[src/rtl/counter_ctrl_pkg.sv]
// rtl/counter_ctrl_pkg.sv - opcode constants and state encoding for counter_ctrl
package counter_ctrl_pkg;

  localparam logic [1:0] OP_HOLD = 2'b00;
  localparam logic [1:0] OP_LOAD = 2'b01;
  localparam logic [1:0] OP_UP   = 2'b10;
  localparam logic [1:0] OP_DOWN = 2'b11;

  localparam logic [0:0] ST_IDLE = 1'b0;
  localparam logic [0:0] ST_EXEC = 1'b1;

  function automatic logic op_counts(input logic [1:0] op);
    return (op == OP_UP) || (op == OP_DOWN);
  endfunction

endpackage

[src/rtl/counter_ctrl_step_timer.sv]
// rtl/counter_ctrl_step_timer.sv - loadable down-counter of remaining EXEC cycles
module step_timer #(
  parameter int WIDTH = 4
) (
  input  logic             clk,
  input  logic             rst,
  input  logic             load_en,
  input  logic [WIDTH-1:0] load_val,
  input  logic             dec,
  input  logic             clear,
  output logic             zero
);

  logic [WIDTH-1:0] count;

  // Saturates at zero so a stray decrement can never wrap to the maximum.
  always_ff @(posedge clk or negedge rst) begin
    if (!rst) begin
      count <= '0;
    end else if (clear) begin
      count <= '0;
    end else if (load_en) begin
      count <= load_val;
    end else if (dec && (count != '0)) begin
      count <= count - 1'b1;
    end
  end

  assign zero = (count == '0);

endmodule

[src/rtl/counter_ctrl.sv]
// rtl/counter_ctrl.sv - command-driven sequencer for an external up/down/load counter
module counter_ctrl
  import counter_ctrl_pkg::*;
#(
  parameter int WIDTH = 4
) (
  input  logic             clk,
  input  logic             rst,
  input  logic             cmd_valid,
  output logic             cmd_ready,
  input  logic [1:0]       cmd_op,
  input  logic [WIDTH-1:0] cmd_arg,
  input  logic             abort,
  output logic             enable,
  output logic             mode,
  output logic             activeLoad,
  output logic [WIDTH-1:0] load,
  output logic             busy,
  output logic             done
);

  logic [0:0]       state;
  logic [1:0]       op_q;
  logic             accept;
  logic             quit;
  logic             finish;
  logic             timer_dec;
  logic             timer_zero;
  logic             arg_counts;
  logic [WIDTH-1:0] extra_steps;

  assign accept     = (state == ST_IDLE) && cmd_valid && !abort;
  assign quit       = (state == ST_EXEC) && abort;
  assign finish     = (state == ST_EXEC) && !abort && timer_zero;
  assign timer_dec  = (state == ST_EXEC) && !abort;
  assign arg_counts = op_counts(cmd_op) && (cmd_arg != '0);

  // The timer holds the EXEC cycles still to come after the current one.
  assign extra_steps = ((cmd_op == OP_LOAD) || (cmd_arg == '0)) ? '0 : cmd_arg - 1'b1;

  step_timer #(.WIDTH(WIDTH)) u_step_timer (
    .clk      (clk),
    .rst      (rst),
    .load_en  (accept),
    .load_val (extra_steps),
    .dec      (timer_dec),
    .clear    (quit),
    .zero     (timer_zero)
  );

  always_ff @(posedge clk or negedge rst) begin
    if (!rst) begin
      state      <= ST_IDLE;
      op_q       <= OP_HOLD;
      enable     <= 1'b0;
      mode       <= 1'b1;
      activeLoad <= 1'b0;
      load       <= '0;
      busy       <= 1'b0;
      done       <= 1'b0;
      cmd_ready  <= 1'b1;
    end else begin
      done <= 1'b0;
      if (accept) begin
        state      <= ST_EXEC;
        op_q       <= cmd_op;
        busy       <= 1'b1;
        cmd_ready  <= 1'b0;
        enable     <= arg_counts;
        activeLoad <= (cmd_op == OP_LOAD);
        if (cmd_op == OP_LOAD) begin
          load <= cmd_arg;
        end
        // Direction only changes when the counter will actually step.
        if (arg_counts) begin
          mode <= (cmd_op == OP_UP);
        end
      end else if (quit || finish) begin
        state      <= ST_IDLE;
        busy       <= 1'b0;
        cmd_ready  <= 1'b1;
        enable     <= 1'b0;
        activeLoad <= 1'b0;
        done       <= finish;
      end else if (state == ST_EXEC) begin
        enable     <= op_counts(op_q);
        activeLoad <= 1'b0;
      end
    end
  end

endmodule

[config.mk]
export PLATFORM = asap7
export DESIGN_NAME = counter_ctrl
export DESIGN_NICKNAME = d
export VERILOG_FILES = /design/src/rtl/counter_ctrl_pkg.sv /design/src/rtl/counter_ctrl_step_timer.sv /design/src/rtl/counter_ctrl.sv
export SDC_FILE = /design/constraint.sdc
export NUM_CORES = 1
export LEC_CHECK = 0
export BUFFER_PORTS_ARGS = -buffer_cell BUFx2_ASAP7_75t_R
export CORE_MARGIN = 2.5
export CORE_UTILIZATION = 57
export CORNER = WC
export CTS_CLUSTER_DIAMETER = 40
export DETAILED_ROUTE_END_ITERATION = 6
export HOLD_SLACK_MARGIN = 5.0
export PLACE_DENSITY = 0.85
export SLEW_MARGIN = 10
export SYNTH_ARGS = -nofsm -noshare
export SYNTH_HDL_FRONTEND = slang
export SYNTH_SLANG_ARGS = --single-unit
[constraint.sdc]
# times in ps, capacitances in fF
create_clock -name clk -period 940 [get_ports clk]
set_input_delay 94 -clock clk [delete_from_list [all_inputs] [get_ports clk]]
set_output_delay 94 -clock clk [all_outputs]
set_load 2 [all_outputs]
Word level (Yosys, flattened, before mapping)
Index checks and enable logic that the tools add are counted.
{ "word_totals": {"input_bits": 10, "out_inout_bits": 10, "latchBits": 0, "ramBits": 0, "mem_count": 0, "rom_bits": 0, "register_bits": 16, "elab_cells": 54} }
{ "op_classes": {"n_bitwise": 1, "eq_ne": 5, "n_lt_le_gt_ge": 0, "shift": 0, "add_sub_neg": 2, "n_mux": 16, "n_div": 0, "reduce_logical": 21, "n_mul": 0} }
{ "ops": {"columns": ["cell", "count"], "rows": [
  ["$mux W4", 4],
  ["$mux W1", 12],
  ["$eq A2 B2 Y1 const B", 4],
  ["$logic_not A4 Y1", 2],
  ["$reduce_bool A4 Y1", 2],
  ["$sub A4 B1 Y4 const B", 2],
  ["$logic_and A1 B1 Y1", 7],
  ["$reduce_bool A3 Y1", 2],
  ["$logic_or A1 B1 Y1", 4],
  ["$reduce_and A2 Y1", 2],
  ["$eq A2 B1 Y1 const B", 1],
  ["$reduce_bool A2 Y1", 1],
  ["$logic_not A1 Y1", 1],
  ["$not A1 Y1", 1]
]} }

Logic depth before layout (Yosys ltp)
Gate-level depths: netlist (run 1).
{ "logic_depth": {"word_depth": 6, "ltp_mapped": 5, "depth_no_buf": 4} }

Modules after synthesis
A second synthesis (run 1) with hierarchy kept.
{ "unflattened": {"hier_cells": 100, "hier_area_um2": 13.005} }
{ "modules_own_cells": {"columns": ["module", "cells_each", "area_per_inst_um2", "seq_area_each_um2", "n_inst"], "rows": [
  ["counter_ctrl", 71, 9.112, 4.170, 1],
  ["step_timer", 29, 3.893, 1.516, 1]
]} }

Least setup slack after synthesis (run 1)
No wires, ideal clock.
{ "synth_timing": {"path_type": "register to register", "startpoint": "register state", "endpoint": "register load[1]", "period_less_slack_ps": 319.3, "setup_time_ps": 34.0, "stages_incl_launch_ff": 6, "setup_slack_ps": 620.7, "t_arrival_ps": 285.3, "required_ps": 906.0, "n_path_buf": 1, "path_cell_list": "DFFASRHQNx1 INVx3 OR5x1 BUFx6f NAND2x1 OA21x2"} }
{ "synth_between": {"elab_chain_cells": 4} }
{ "synth_lines": {"columns": ["element", "line_no", "source"], "rows": [
  ["from (decl)", "counter_ctrl.sv:22", "logic [0:0] state;"],
  ["from (signal assigned)", "counter_ctrl.sv:53", "state <= ST_IDLE;"],
  ["from (signal assigned)", "counter_ctrl.sv:65", "state <= ST_EXEC;"],
  ["from (signal assigned)", "counter_ctrl.sv:79", "state <= ST_IDLE;"],
  ["$not A1 Y1", "counter_ctrl.sv:32", "assign accept = (state == ST_IDLE) && cmd_valid && !abort;"],
  ["$logic_and A1 B1 Y1 (2 in series)", "counter_ctrl.sv:32", null],
  ["$reduce_and A2 Y1 (no line)", null, null],
  ["to (signal assigned)", "counter_ctrl.sv:72", "load <= cmd_arg;"],
  ["to (decl)", "counter_ctrl.sv:17", "output logic [WIDTH-1:0] load,"]
]} }
Every way passes these cells.
A chain may end at the register's enable or synchronous reset.

==> results of run 1 <==
==> worst paths after layout <==
check | endpoint | slack [ps]
max | busy | 587
min | load[0] | 34
max reg2reg | load[3] | 592
min reg2reg | enable | 83
max in group asynchronous | cmd_ready | 844
min in group clk | load[3] | 66
==> where the power goes <==
part           total [mW]  switching (mW)  internal [mW]
registers          0.0285         0.00535         0.0231
logic              0.0353          0.0166         0.0187
clock network     0.00774         0.00438        0.00336
==> cell usage in the layout (no fill, tap or decap), types with 2 or more instances in the layout <==
cell | netlist | final
BUFx2 | 1 | 23
AND4x1 | 2 | 2
XNOR2x2 | 2 | 2
AO21x1 | 5 | 5
NOR2x1 | 3 | 3
OAI21x1 | 2 | 2
OR3x1 | 3 | 3
NAND2x1 | 7 | 7
OA21x2 | 8 | 8
INVx1 | 18 | 18
TIEHIx1 | 1 | 15
AO32x1 | 3 | 3
AND3x1 | 3 | 3
DFFASRHQNx1 | 15 | 15
==> logic make-up after synthesis <==
group / share of synthesized area [%]
AND/OR/NAND/NOR: 19.78
buffers and inverters: 9.832
XOR/XNOR: 2.638
AO/OA/AOI/OAI: 20.62
other: 0.3597
flip-flops: 46.76
==> synth_stat cells <==
cell         instances  area share (%)
TIEHIx1              1            0.36
OR5x1                1            0.96
AO22x2               1             1.2
INVx3                1            0.60
AO32x1               3             2.9
AO21x2               1            0.84
AOI22x1              1             1.2
AND2x4               1             1.2
XNOR2x2              2             2.6
OA21x2               8             6.7
NAND2x1              7             5.0
BUFx4f               1            0.96
AND3x1               3             2.2
AND4x2               1            0.96
OAI21x1              2             1.9
OR3x1                3             2.2
AO221x2              1             1.3
BUFx2                1            0.60
AND2x2               1            0.72
BUFx6f               1             1.2
AOI21x1              1            0.96
AO21x1               5             3.6
INVx1               18             6.5
AND4x1               2             1.7
NOR2x2               1             1.2
OR2x2                1            0.72
DFFASRHQNx1         15              47
OR4x1                1            0.84
NOR2x1               3             2.2
==> sequential cells by signal (all words and copies together) (netlist names) <==
signal / count
state: 1
cmd_ready: 1
activeLoad: 1
op_q: 1
enable: 1
done: 1
u_step_timer.count: 4
mode: 1
load: 4
==> through the flow <==
| step | cell area [um2] | hold WS [ps] | power (mW) | util [%] | cells |
|---|---|---|---|---|---|
| 2_1_floorplan | 12.77 | 51.16 | 0.05633 | - | 102 |
| 3_3_place_gp | 14.76 | 82.62 | 0.06390 | 75.30 | 150 |
| 3_5_place_dp | 14.76 | 83.67 | 0.06445 | 75.30 | 150 |
| 4_1_cts | 15.05 | 33.80 | 0.07215 | 76.79 | 154 |
| 5_1_grt | 15.05 | 33.82 | 0.07481 | 76.79 | 154 |
| 6_report | 15.05 | 34.44 | 0.07161 | 76.79 | 154 |
==> layout make-up <==
type / instances / area share [%]
clock buffer: 4 / 1.938
inverter: 19 / 5.717
multi-input combinational: 50 / 34.79
sequential: 15 / 37.79
tap: 32 / 6.202
tie: 15 / 4.360
timing repair buffer: 19 / 9.205
==> per-layer routing <==
metal  up-vias  share of wire [%]  GRT usage, %
M7           -                  0             0
M6           0                  0             0
M5           0                5.0         1.413
M4          15                 15         1.983
M3          74                 44         5.774
M2         451                 36         7.335
M1         343                  -             -
==> results by group, run 1 <==
STA
  – Final slew viol count: 0
  – Final setup fails: 0
  – Final worst-path cycle share: 37.55%
  – Maximum clock rate: 2.833 GHz
  – Worst Max-Slew Pin Slew: 104.2 ps
  – Final hold viol count: 0
  – TNS Setup: 0 ps
  – Final WS setup: just under 600 ps
  – Final Skew: 5.017 ps
  – Final min period: 353.0 ps
  – RSZ-0062 raised after global routing: false
  – Slew Limit Headroom: 67.43%

Logic synthesis
  – Post-Synthesis Cell Area: 12.16 um2
  – Syn Area/Cell: 0.1382 um2
  – Seq/Total Area, Yosys: 46.76%
  – #FFs+latches synth: 15
  – Instance count of the mapped netlist: 88
  – Yosys warns: 1
  – Cell variety after synth: 29

Detailed routing
  – WL M4: 36 um
  – Drt drc: 0
  – Vias: 883
  – Initial DRC count: 8
  – WL final: 242 um
  – M3 wire len: 106 um
  – Vias/cell: 5.734
  – WL/cell: 1.571 um
  – Pre-antenna DRT Iters: 2
  – M2 WL: 86 um
  – Detail Route Antenna Nets: 0

Critical path
  – Startpoint types: flop
  – Worst r2r path cells: 4
  – Critical path fanouts, max: 5
  – Crit-path max cell delay: 129 ps
  – Worst path cell trace: INVx3 > BUFx2
  – Slowest cell on the critical path: DFFASRHQNx1
  – Reg-to-Reg Start: state
  – Buf+Inv Stages, Crit Path: 2
  – CP Class: flop to primary output
  – Crit. End Element: primary output
  – Worst Path Required: 846 ps
  – CP top delay family: flip-flops
  – Levels on crit path: 2
  – Critical Path Source: state
  – CP arrival: 259 ps

Placement
  – Port Buffers: 19
  – Final HPWL DP: 201 um
  – Placer Congestion: 0.5000
  – Pre-CTS setup slack: 586.9 ps

Layout
  – Share of cells above drive strength 1: 34.43%
  – Diodes inserted: 0
  – Area grow syn2layout: 23.74%
  – Seq. cell area: 5.686 um2
  – Fill count: 94
  – Multi-input logic area: between 5 and 6 um2
  – # nets final: 133

Power
  – Peak supply drop: 1641 uV
  – Static leakage: 127.3 nW
  – PD cells: 4759 nW/um2

Run
  – Max_cap viols: 0

Floorplan
  – Die X-Extent: about 9.6 um
  – Die area: 92.51 um2
  – Area of the core: 19.60 um2
  – I/O pins: 20
  – Die height: 9.618 um
  – Starting density of the core: 62.05%
  – Row cnt: 16

Clock network
  – Hold Buf Count CTS: 0
  – Root Driver: BUFx2
  – Resized Gates After CTS: 0
  – CTS Sinks: 15
  – Num CTS Buffers: 3
  – H-tree lvl count: 1
  – Worst-path clk slew: between 30 and 40 ps
  – Clock latency at the later pin of the worst-skew pair: about 62 ps
  – CTS tree: built
  – Clock Tree Buf Depth: 2
  – Post-CTS setup buffers: 0

Worst hold path
  – HP Class: input pin to async pin

GRT
  – Pin count of the biggest net entering global routing: 16
  – Global-route wire length before repair: 388 um
  – Vias in the first global route: roughly 840
  – GR Util All Layers: 3.348%
  – Residual overflow from global routing: 0

Status
  – Status: completed
Power figures use the tool's default switching activity.
==> inputs of run 2 (changes only) <==
--- a/config.mk
+++ b/config.mk
@@ -7,12 +7,12 @@
 export LEC_CHECK = 0
 export BUFFER_PORTS_ARGS = -buffer_cell BUFx2_ASAP7_75t_R
 export CORE_MARGIN = 2.5
-export CORE_UTILIZATION = 57
+export CORE_UTILIZATION = 53
 export CORNER = WC
 export CTS_CLUSTER_DIAMETER = 40
 export DETAILED_ROUTE_END_ITERATION = 6
 export HOLD_SLACK_MARGIN = 5.0
-export PLACE_DENSITY = 0.85
+export PLACE_DENSITY = 0.8
 export SLEW_MARGIN = 10
 export SYNTH_ARGS = -nofsm -noshare
 export SYNTH_HDL_FRONTEND = slang
==> constraint.sdc (replaced) <==
# times in ps, capacitances in fF
create_clock -name clk -period 370 [get_ports clk]
set_input_delay 37 -clock clk [delete_from_list [all_inputs] [get_ports clk]]
set_output_delay 37 -clock clk [all_outputs]
set_load 2 [all_outputs]
==> run 2 against run 1 <==
Combinational power rose to 2.8 times the previous value. Total power grew to 2.6 times the previous value. Wire length increased by 5.4%. Sequential share of layout area down 1.4 points. Clock-buffer cell count stayed put.
==> results by group, run 2 (synthesis gave the netlist of run 1 again) <==
Power
  – Static leakage: 134.8 nW (was 127.3 nW)
  – Clock share of power: 10.7% (was 10.8%)
  – Share of power burned in registers: 36.4% (was 39.8%)
  – Net Sw Power: 67.58 uW (was 26.31 uW)
  – Logic pwr share: 52.9% (was 49.3%)
  – Internal power: 118.1 uW (was 45.18 uW)
  – Peak supply drop: 4747 uV (was 1641 uV)
  – Switching share of power: 36.38% (was 36.74%)
  – PD cells: 11890 nW/um2 (was 4759 nW/um2)

GRT
  – Pin count of the biggest net entering global routing: 14 (was 16)
  – Vias in the first global route: 856 (was 836)
  – Global-route wire length before repair: 405 um (was 388 um)
  – Residual overflow from global routing: 0 (unchanged)
  – GR Util All Layers: 3.298% (was 3.348%)

Placement
  – Port Buffers: 19 (unchanged)
  – DP Cell Count: 153 (was 150)
  – Placer Congestion: 0.4845 (was 0.5000)
  – Final HPWL DP: 197 um (was 201 um)

Layout
  – Most frequent cells in the layout: BUFx2 (31), INVx1 (18), DFFASRHQNx1 (15), TIEHIx1 (15), OA21x2 (8) (was BUFx2 (23), INVx1 (18), DFFASRHQNx1 (15), TIEHIx1 (15), OA21x2 (8))
  – Fin cells: 162 (was 154)
  – Multi-input logic area: 5.234 um2 (unchanged)
  – Diodes inserted: 0 (unchanged)
  – Area grow syn2layout: 28.53% (was 23.74%)
  – Most common cell after layout, fill and taps aside: BUFx2 (unchanged)
  – # nets final: 141 (was 133)
  – Seq. cell area: 5.686 um2 (unchanged)
  – Fill count: 116 (was 94)
  – Share of cells above drive strength 1: 38.46% (was 34.43%)
  – Biggest regs: load: 4 flops, u_step_timer.count: 4 flops (unchanged)

Floorplan
  – Row cnt: 16 (unchanged)
  – Starting density of the core: 59.92% (was 62.05%)
  – Die area: 95.82 um2 (was 92.51 um2)
  – Die height: 9.789 um (was 9.618 um)
  – I/O pins: 20 (unchanged)
  – Die X-Extent: 9.789 um (was 9.618 um)
  – Area of the core: 20.30 um2 (was 19.60 um2)

Detailed routing
  – WL/cell: 1.574 um (was 1.571 um)
  – Initial DRC count: 11 (was 8)
  – Pre-antenna DRT Iters: 2 (unchanged)
  – WL final: 255 um (was 242 um)
  – Vias: 933 (was 883)
  – Detail Route Antenna Nets: 0 (unchanged)
  – Drt drc: 0 (unchanged)
  – Vias/cell: 5.759 (was 5.734)

Critical path
  – CP arrival: 356 ps (was 259 ps)
  – Worst r2r path cells: 4 (unchanged)
  – Startpoint types: flop (unchanged)
  – Flop2flop setup slack: 49 ps (was 592 ps)
  – Crit-path max cell delay: 103 ps (was 129 ps)
  – Worst path cell trace: INVx3 > OR5x1 > NAND2x1 > OA21x2 (was INVx3 > BUFx2)
  – Slowest cell on the critical path: DFFASRHQNx1 (unchanged)
  – Critical Path Sink: load[3] (was busy)
  – Worst Path Required: 406 ps (was 846 ps)
  – CP Class: flop to flop (was flop to primary output)
  – Reg-to-Reg Start: state (unchanged)
  – Critical Path Source: state (unchanged)
  – Reg-to-reg endpoint: load[3] (unchanged)
  – Crit. End Element: flop (was primary output)
  – Critical path fanouts, max: 8 (was 5)

Run
  – Max_cap viols: 0 (unchanged)

Status
  – Status: completed (unchanged)

Clock network
  – Clock latency at the later pin of the worst-skew pair: 63 ps (was 62 ps)
  – Clock Tree Buf Depth: 2 (unchanged)
  – CTS tree: built (unchanged)
  – Num CTS Buffers: 3 (unchanged)
  – Post-CTS setup buffers: 0 (unchanged)
  – H-tree lvl count: 1 (unchanged)
  – CTS Sinks: 15 (unchanged)
  – Root Driver: BUFx2 (unchanged)
  – Worst-path clk slew: 40 ps (about the same)

STA
  – Final worst-path cycle share: 86.63%
  – RSZ-0062 raised after global routing: false (unchanged)
  – Final setup fails: 0 (unchanged)
  – TNS Setup: 0 ps (unchanged)
  – Maximum clock rate: 3.120 GHz
  – Final Skew: 4.864 ps (was 5.017 ps)
  – Final slew viol count: 0 (unchanged)
  – Final min period: 320.5 ps
  – Final hold viol count: 0 (unchanged)
  – Slew Limit Headroom: 66.49% (was 67.43%)
  – Worst Max-Slew Pin Slew: 107.2 ps (was 104.2 ps)

Worst hold path
  – HP Class: input pin to flop (was input pin to async pin)
run 2: cell count changes in the layout (fill, tap and decap cells not counted), sizes merged:
cell | previous run | this run
BUF | 23 | 31
run 2: how the worst min path moves through the flow:
| stage | from | to | depth (start not counted) |
|---|---|---|---|
| floorplan | rst | cmd_ready | 0 |
| global placement | rst | load[1] | 1 |
| detailed placement | rst | load[1] | 1 |
| CTS | cmd_arg[3] | load[3] | 2 |
| global route | cmd_op[0] | activeLoad | 2 |
| finish | cmd_op[0] | activeLoad | 2 |
run 2: final cells by class:
| cell class | count | area share, % |
|---|---|---|
| flip-flops and latches | 15 | 36.38 |
| multi-input cells | 50 | 33.49 |
| repair buffers | 27 | 12.59 |
| well taps | 32 | 5.970 |
| inverters | 19 | 5.504 |
| tie cells | 15 | 4.198 |
| clock buffers | 4 | 1.866 |
run 2: routing by layer:
| metal | GRT usage [%] | wire [um] | vias up |
|---|---|---|---|
| M1 | - | - | 359 |
| M2 | 7.423 | 97 | 490 |
| M3 | 5.550 | 111 | 73 |
| M4 | 2.028 | 36 | 11 |
| M5 | 1.255 | 9 | 0 |
| M6 | 0 | 0 | 0 |
| M7 | 0 | 0 | - |
run 2: what timing repair did:
action                                 CTS  global route
hold buffers                             4             1
resized for setup                        0             0
endpoints found under the hold margin   15             1
run 2: power groups by stage:
stage               Sequential (mW)  Combinational [mW]  Clock, mW
floorplan                    0.0717              0.0712          0
detailed placement           0.0688              0.0979          0
finish                       0.0677              0.0982     0.0199
global placement             0.0688              0.0970          0
global route                 0.0687               0.104     0.0214
CTS                          0.0678              0.0993     0.0200
run 2: worst max-delay path, delay by kind of cell (launching register included):
kind / cells / cell delay, ps
AND/OR/NAND/NOR: 2 / 133
flip-flops: 1 / 103
AO/OA/AOI/OAI: 1 / 36
buffers and inverters: 1 / 20
run 2: through the flow:
| step | utilization [%] | total power [mW] | area [um2] | setup WS (ps) | hold WS [ps] |
|---|---|---|---|---|---|
| final | 77.01 | 0.1858 | 15.63 | 49.47 | 8.272 |
| after global routing | 77.01 | 0.1941 | 15.63 | 39.49 | 5.437 |
| after CTS | 76.65 | 0.1872 | 15.56 | 50.57 | 6.321 |
| after detailed placement | 73.78 | 0.1667 | 14.97 | 56.28 | 56.41 |
| after global placement | 73.78 | 0.1658 | 14.97 | 55.70 | 55.93 |
| after floorplan | - | 0.1429 | 12.77 | 50.67 | -5.842 |
==> inputs of run 3 (changes only) <==
--- a/config.mk
+++ b/config.mk
@@ -6,8 +6,11 @@
 export NUM_CORES = 1
 export LEC_CHECK = 0
 export BUFFER_PORTS_ARGS = -buffer_cell BUFx2_ASAP7_75t_R
+export CELL_PAD_IN_SITES_DETAIL_PLACEMENT = 0
+export CELL_PAD_IN_SITES_GLOBAL_PLACEMENT = 1
+export CORE_ASPECT_RATIO = 0.6
 export CORE_MARGIN = 2.5
-export CORE_UTILIZATION = 53
+export CORE_UTILIZATION = 42
 export CORNER = WC
 export CTS_CLUSTER_DIAMETER = 40
 export DETAILED_ROUTE_END_ITERATION = 6
==> constraint.sdc (replaced) <==
# times in ps, capacitances in fF
create_clock -name clk -period 330 [get_ports clk]
set_input_delay 33 -clock clk [delete_from_list [all_inputs] [get_ports clk]]
set_output_delay 33 -clock clk [all_outputs]
set_load 2 [all_outputs]
==> run 3 against run 2 <==
Final cell count grew 1.2%. Sequential cell count is the same. Total power grew 18%. Clock power grew 58%. Critical path type unchanged. Largest cell class unchanged. Sequential share of layout area shrank 1.0 points. Non-clock buffer count grew 6. Setup slack lost 39 ps. Clock-buffer cell count is the same. Register-to-register slack lost 39 ps. Global-route usage shrank 0.16 points.
==> results by group, run 3 (synthesis gave the netlist of run 1 again) <==
Clock network
  – Worst-path clk slew: 47 ps (was 40 ps)
  – Num CTS Buffers: 3 (unchanged)
  – Hold Buf Count CTS: 9 (was 4)
  – Clock latency at the later pin of the worst-skew pair: 66 ps (was 63 ps)
  – H-tree lvl count: 1 (unchanged)
  – Root Driver: BUFx2 (unchanged)
  – Clock Tree Buf Depth: 2 (unchanged)
  – Resized Gates After CTS: 0 (unchanged)
  – CTS Sinks: 15 (unchanged)
  – CTS tree: built (unchanged)
  – Post-CTS setup buffers: 0 (unchanged)

Power
  – PD cells: 13680 nW/um2 (was 11890 nW/um2)
  – Static leakage: 144.6 nW (was 134.8 nW)
  – Peak supply drop: 2927 uV (was 4747 uV)
  – Pwr Total: 219.9 uW (was 185.8 uW)

STA
  – Final worst-path cycle share: 96.76% (was 86.63%)
  – Maximum clock rate: 3.132 GHz (was 3.120 GHz)
  – Slew Limit Headroom: 65.49% (was 66.49%)
  – TNS Setup: 0 ps (unchanged)
  – Worst Max-Slew Pin Slew: 110.4 ps (was 107.2 ps)
  – Final Skew: 7.533 ps (was 4.864 ps)
  – RSZ-0062 raised after global routing: false (unchanged)
  – Final hold viol count: 0 (unchanged)
  – Final min period: 319.3 ps (was 320.5 ps)
  – Final setup fails: 0 (unchanged)
  – Final slew viol count: 0 (unchanged)

Critical path
  – Worst Path Required: 371 ps (was 406 ps)
  – Critical path fanouts, max: 5 (was 8)
  – CP arrival: 360 ps (was 356 ps)
  – CP Class: flop to flop (unchanged)
  – Crit. End Element: flop (unchanged)
  – Startpoint types: flop (unchanged)

Detailed routing
  – Vias/cell: 5.750 (was 5.759)
  – WL final: 271 um (was 255 um)
  – Detail Route Antenna Nets: 0 (unchanged)
  – Vias: 943 (was 933)
  – Pre-antenna DRT Iters: 2 (unchanged)
  – WL/cell: 1.652 um (was 1.574 um)
  – Initial DRC count: 6 (was 11)
  – Drt drc: 0 (unchanged)

Layout
  – Most common cell after layout, fill and taps aside: BUFx2 (unchanged)
  – Share of cells above drive strength 1: 41.18% (was 38.46%)
  – Fin cells: 164 (was 162)
  – Fill count: 146 (was 116)
  – Area grow syn2layout: 32.25% (was 28.53%)
  – Diodes inserted: 0 (unchanged)
  – # nets final: 147 (was 141)
  – Biggest regs: load: 4 flops, u_step_timer.count: 4 flops (unchanged)
  – Most frequent cells in the layout: BUFx2 (36), INVx1 (18), DFFASRHQNx1 (15), TIEHIx1 (15), OA21x2 (8) (was BUFx2 (31), INVx1 (18), DFFASRHQNx1 (15), TIEHIx1 (15), OA21x2 (8))

Placement
  – Port Buffers: 19 (unchanged)
  – Final HPWL DP: 213 um (was 197 um)
  – DP Cell Count: 151 (was 153)
  – Placer Congestion: 0.4781 (was 0.4845)

GRT
  – Global-route wire length before repair: 429 um (was 405 um)
  – Residual overflow from global routing: 0 (unchanged)
  – GR Util All Layers: 3.135% (was 3.298%)
  – Pin count of the biggest net entering global routing: 14 (unchanged)
  – Vias in the first global route: 860 (was 856)

Run
  – Max_cap viols: 0 (unchanged)

Floorplan
  – Starting density of the core: 46.91% (was 59.92%)
  – Row cnt: 14 (was 16)
  – Die area: 109.5 um2 (was 95.82 um2)
  – Die X-Extent: 11.95 um (was 9.789 um)
  – Die height: 9.168 um (was 9.789 um)
  – Area of the core: 25.92 um2 (was 20.30 um2)
  – I/O pins: 20 (unchanged)

Worst hold path
  – HP Class: input pin to async pin (was input pin to flop)

Status
  – Status: completed (unchanged)
[run 3: through the flow]
stage	utilization, %	instance area, um2	setup slack, ps	hold WS, ps
finish	62.04	16.08	10.69	8.778
global route	62.04	16.08	6.612	8.883
CTS	62.04	16.08	12.18	8.972
detailed placement	57.87	15.00	15.46	53.94
global placement	57.87	15.00	13.81	53.50
floorplan	-	12.77	10.67	-9.842
[run 3: per-layer routing]
metal	track usage [%]	wire [um]	up-vias
M7	0	0	-
M6	0	0	0
M5	1.432	20	0
M4	1.795	24	18
M3	5.364	122	49
M2	6.879	104	505
M1	-	-	371
[run 3: worst max-delay path, stage by stage, from the launching register on]
cell         delay, ps
DFFASRHQNx1        110
BUFx2               49
NOR2x1              37
AND2x4              42
OR2x2               28
OA21x2              31
[run 3: cell type report]
| class | instances | area, um2 | area share [%] |
|---|---|---|---|
| Tap cell | 28 | 0.8165 | 5.077 |
| Tie cell | 15 | 0.6561 | 4.080 |
| Sequential cell | 15 | 5.686 | 35.36 |
| Timing Repair Buffer | 33 | 2.406 | 14.96 |
| Clock buffer | 4 | 0.4228 | 2.629 |
| Multi-Input combinational cell | 50 | 5.234 | 32.55 |
| Inverter | 19 | 0.8602 | 5.349 |
[run 3: report_power, final]
| part | switching (mW) | leakage [nW] | total (mW) | internal (mW) |
|---|---|---|---|---|
| combinational | 0.0533 | 102 | 0.112 | 0.0588 |
| sequential | 0.0105 | 35.2 | 0.0763 | 0.0659 |
| clock | 0.0142 | 7.07 | 0.0314 | 0.0172 |
[run 3: worst paths after layout]
kind | startpoint | endpoint | slack, ps | depth (start not counted)
max | state | u_step_timer.count[0] | 11 | 5
min | rst | mode | 9 | 4
max reg2reg | state | u_step_timer.count[0] | 11 | 5
min reg2reg | enable | enable | 83 | 1
max in group asynchronous | rst | state | 226 | 5
min in group clk | cmd_arg[3] | load[3] | 29 | 3
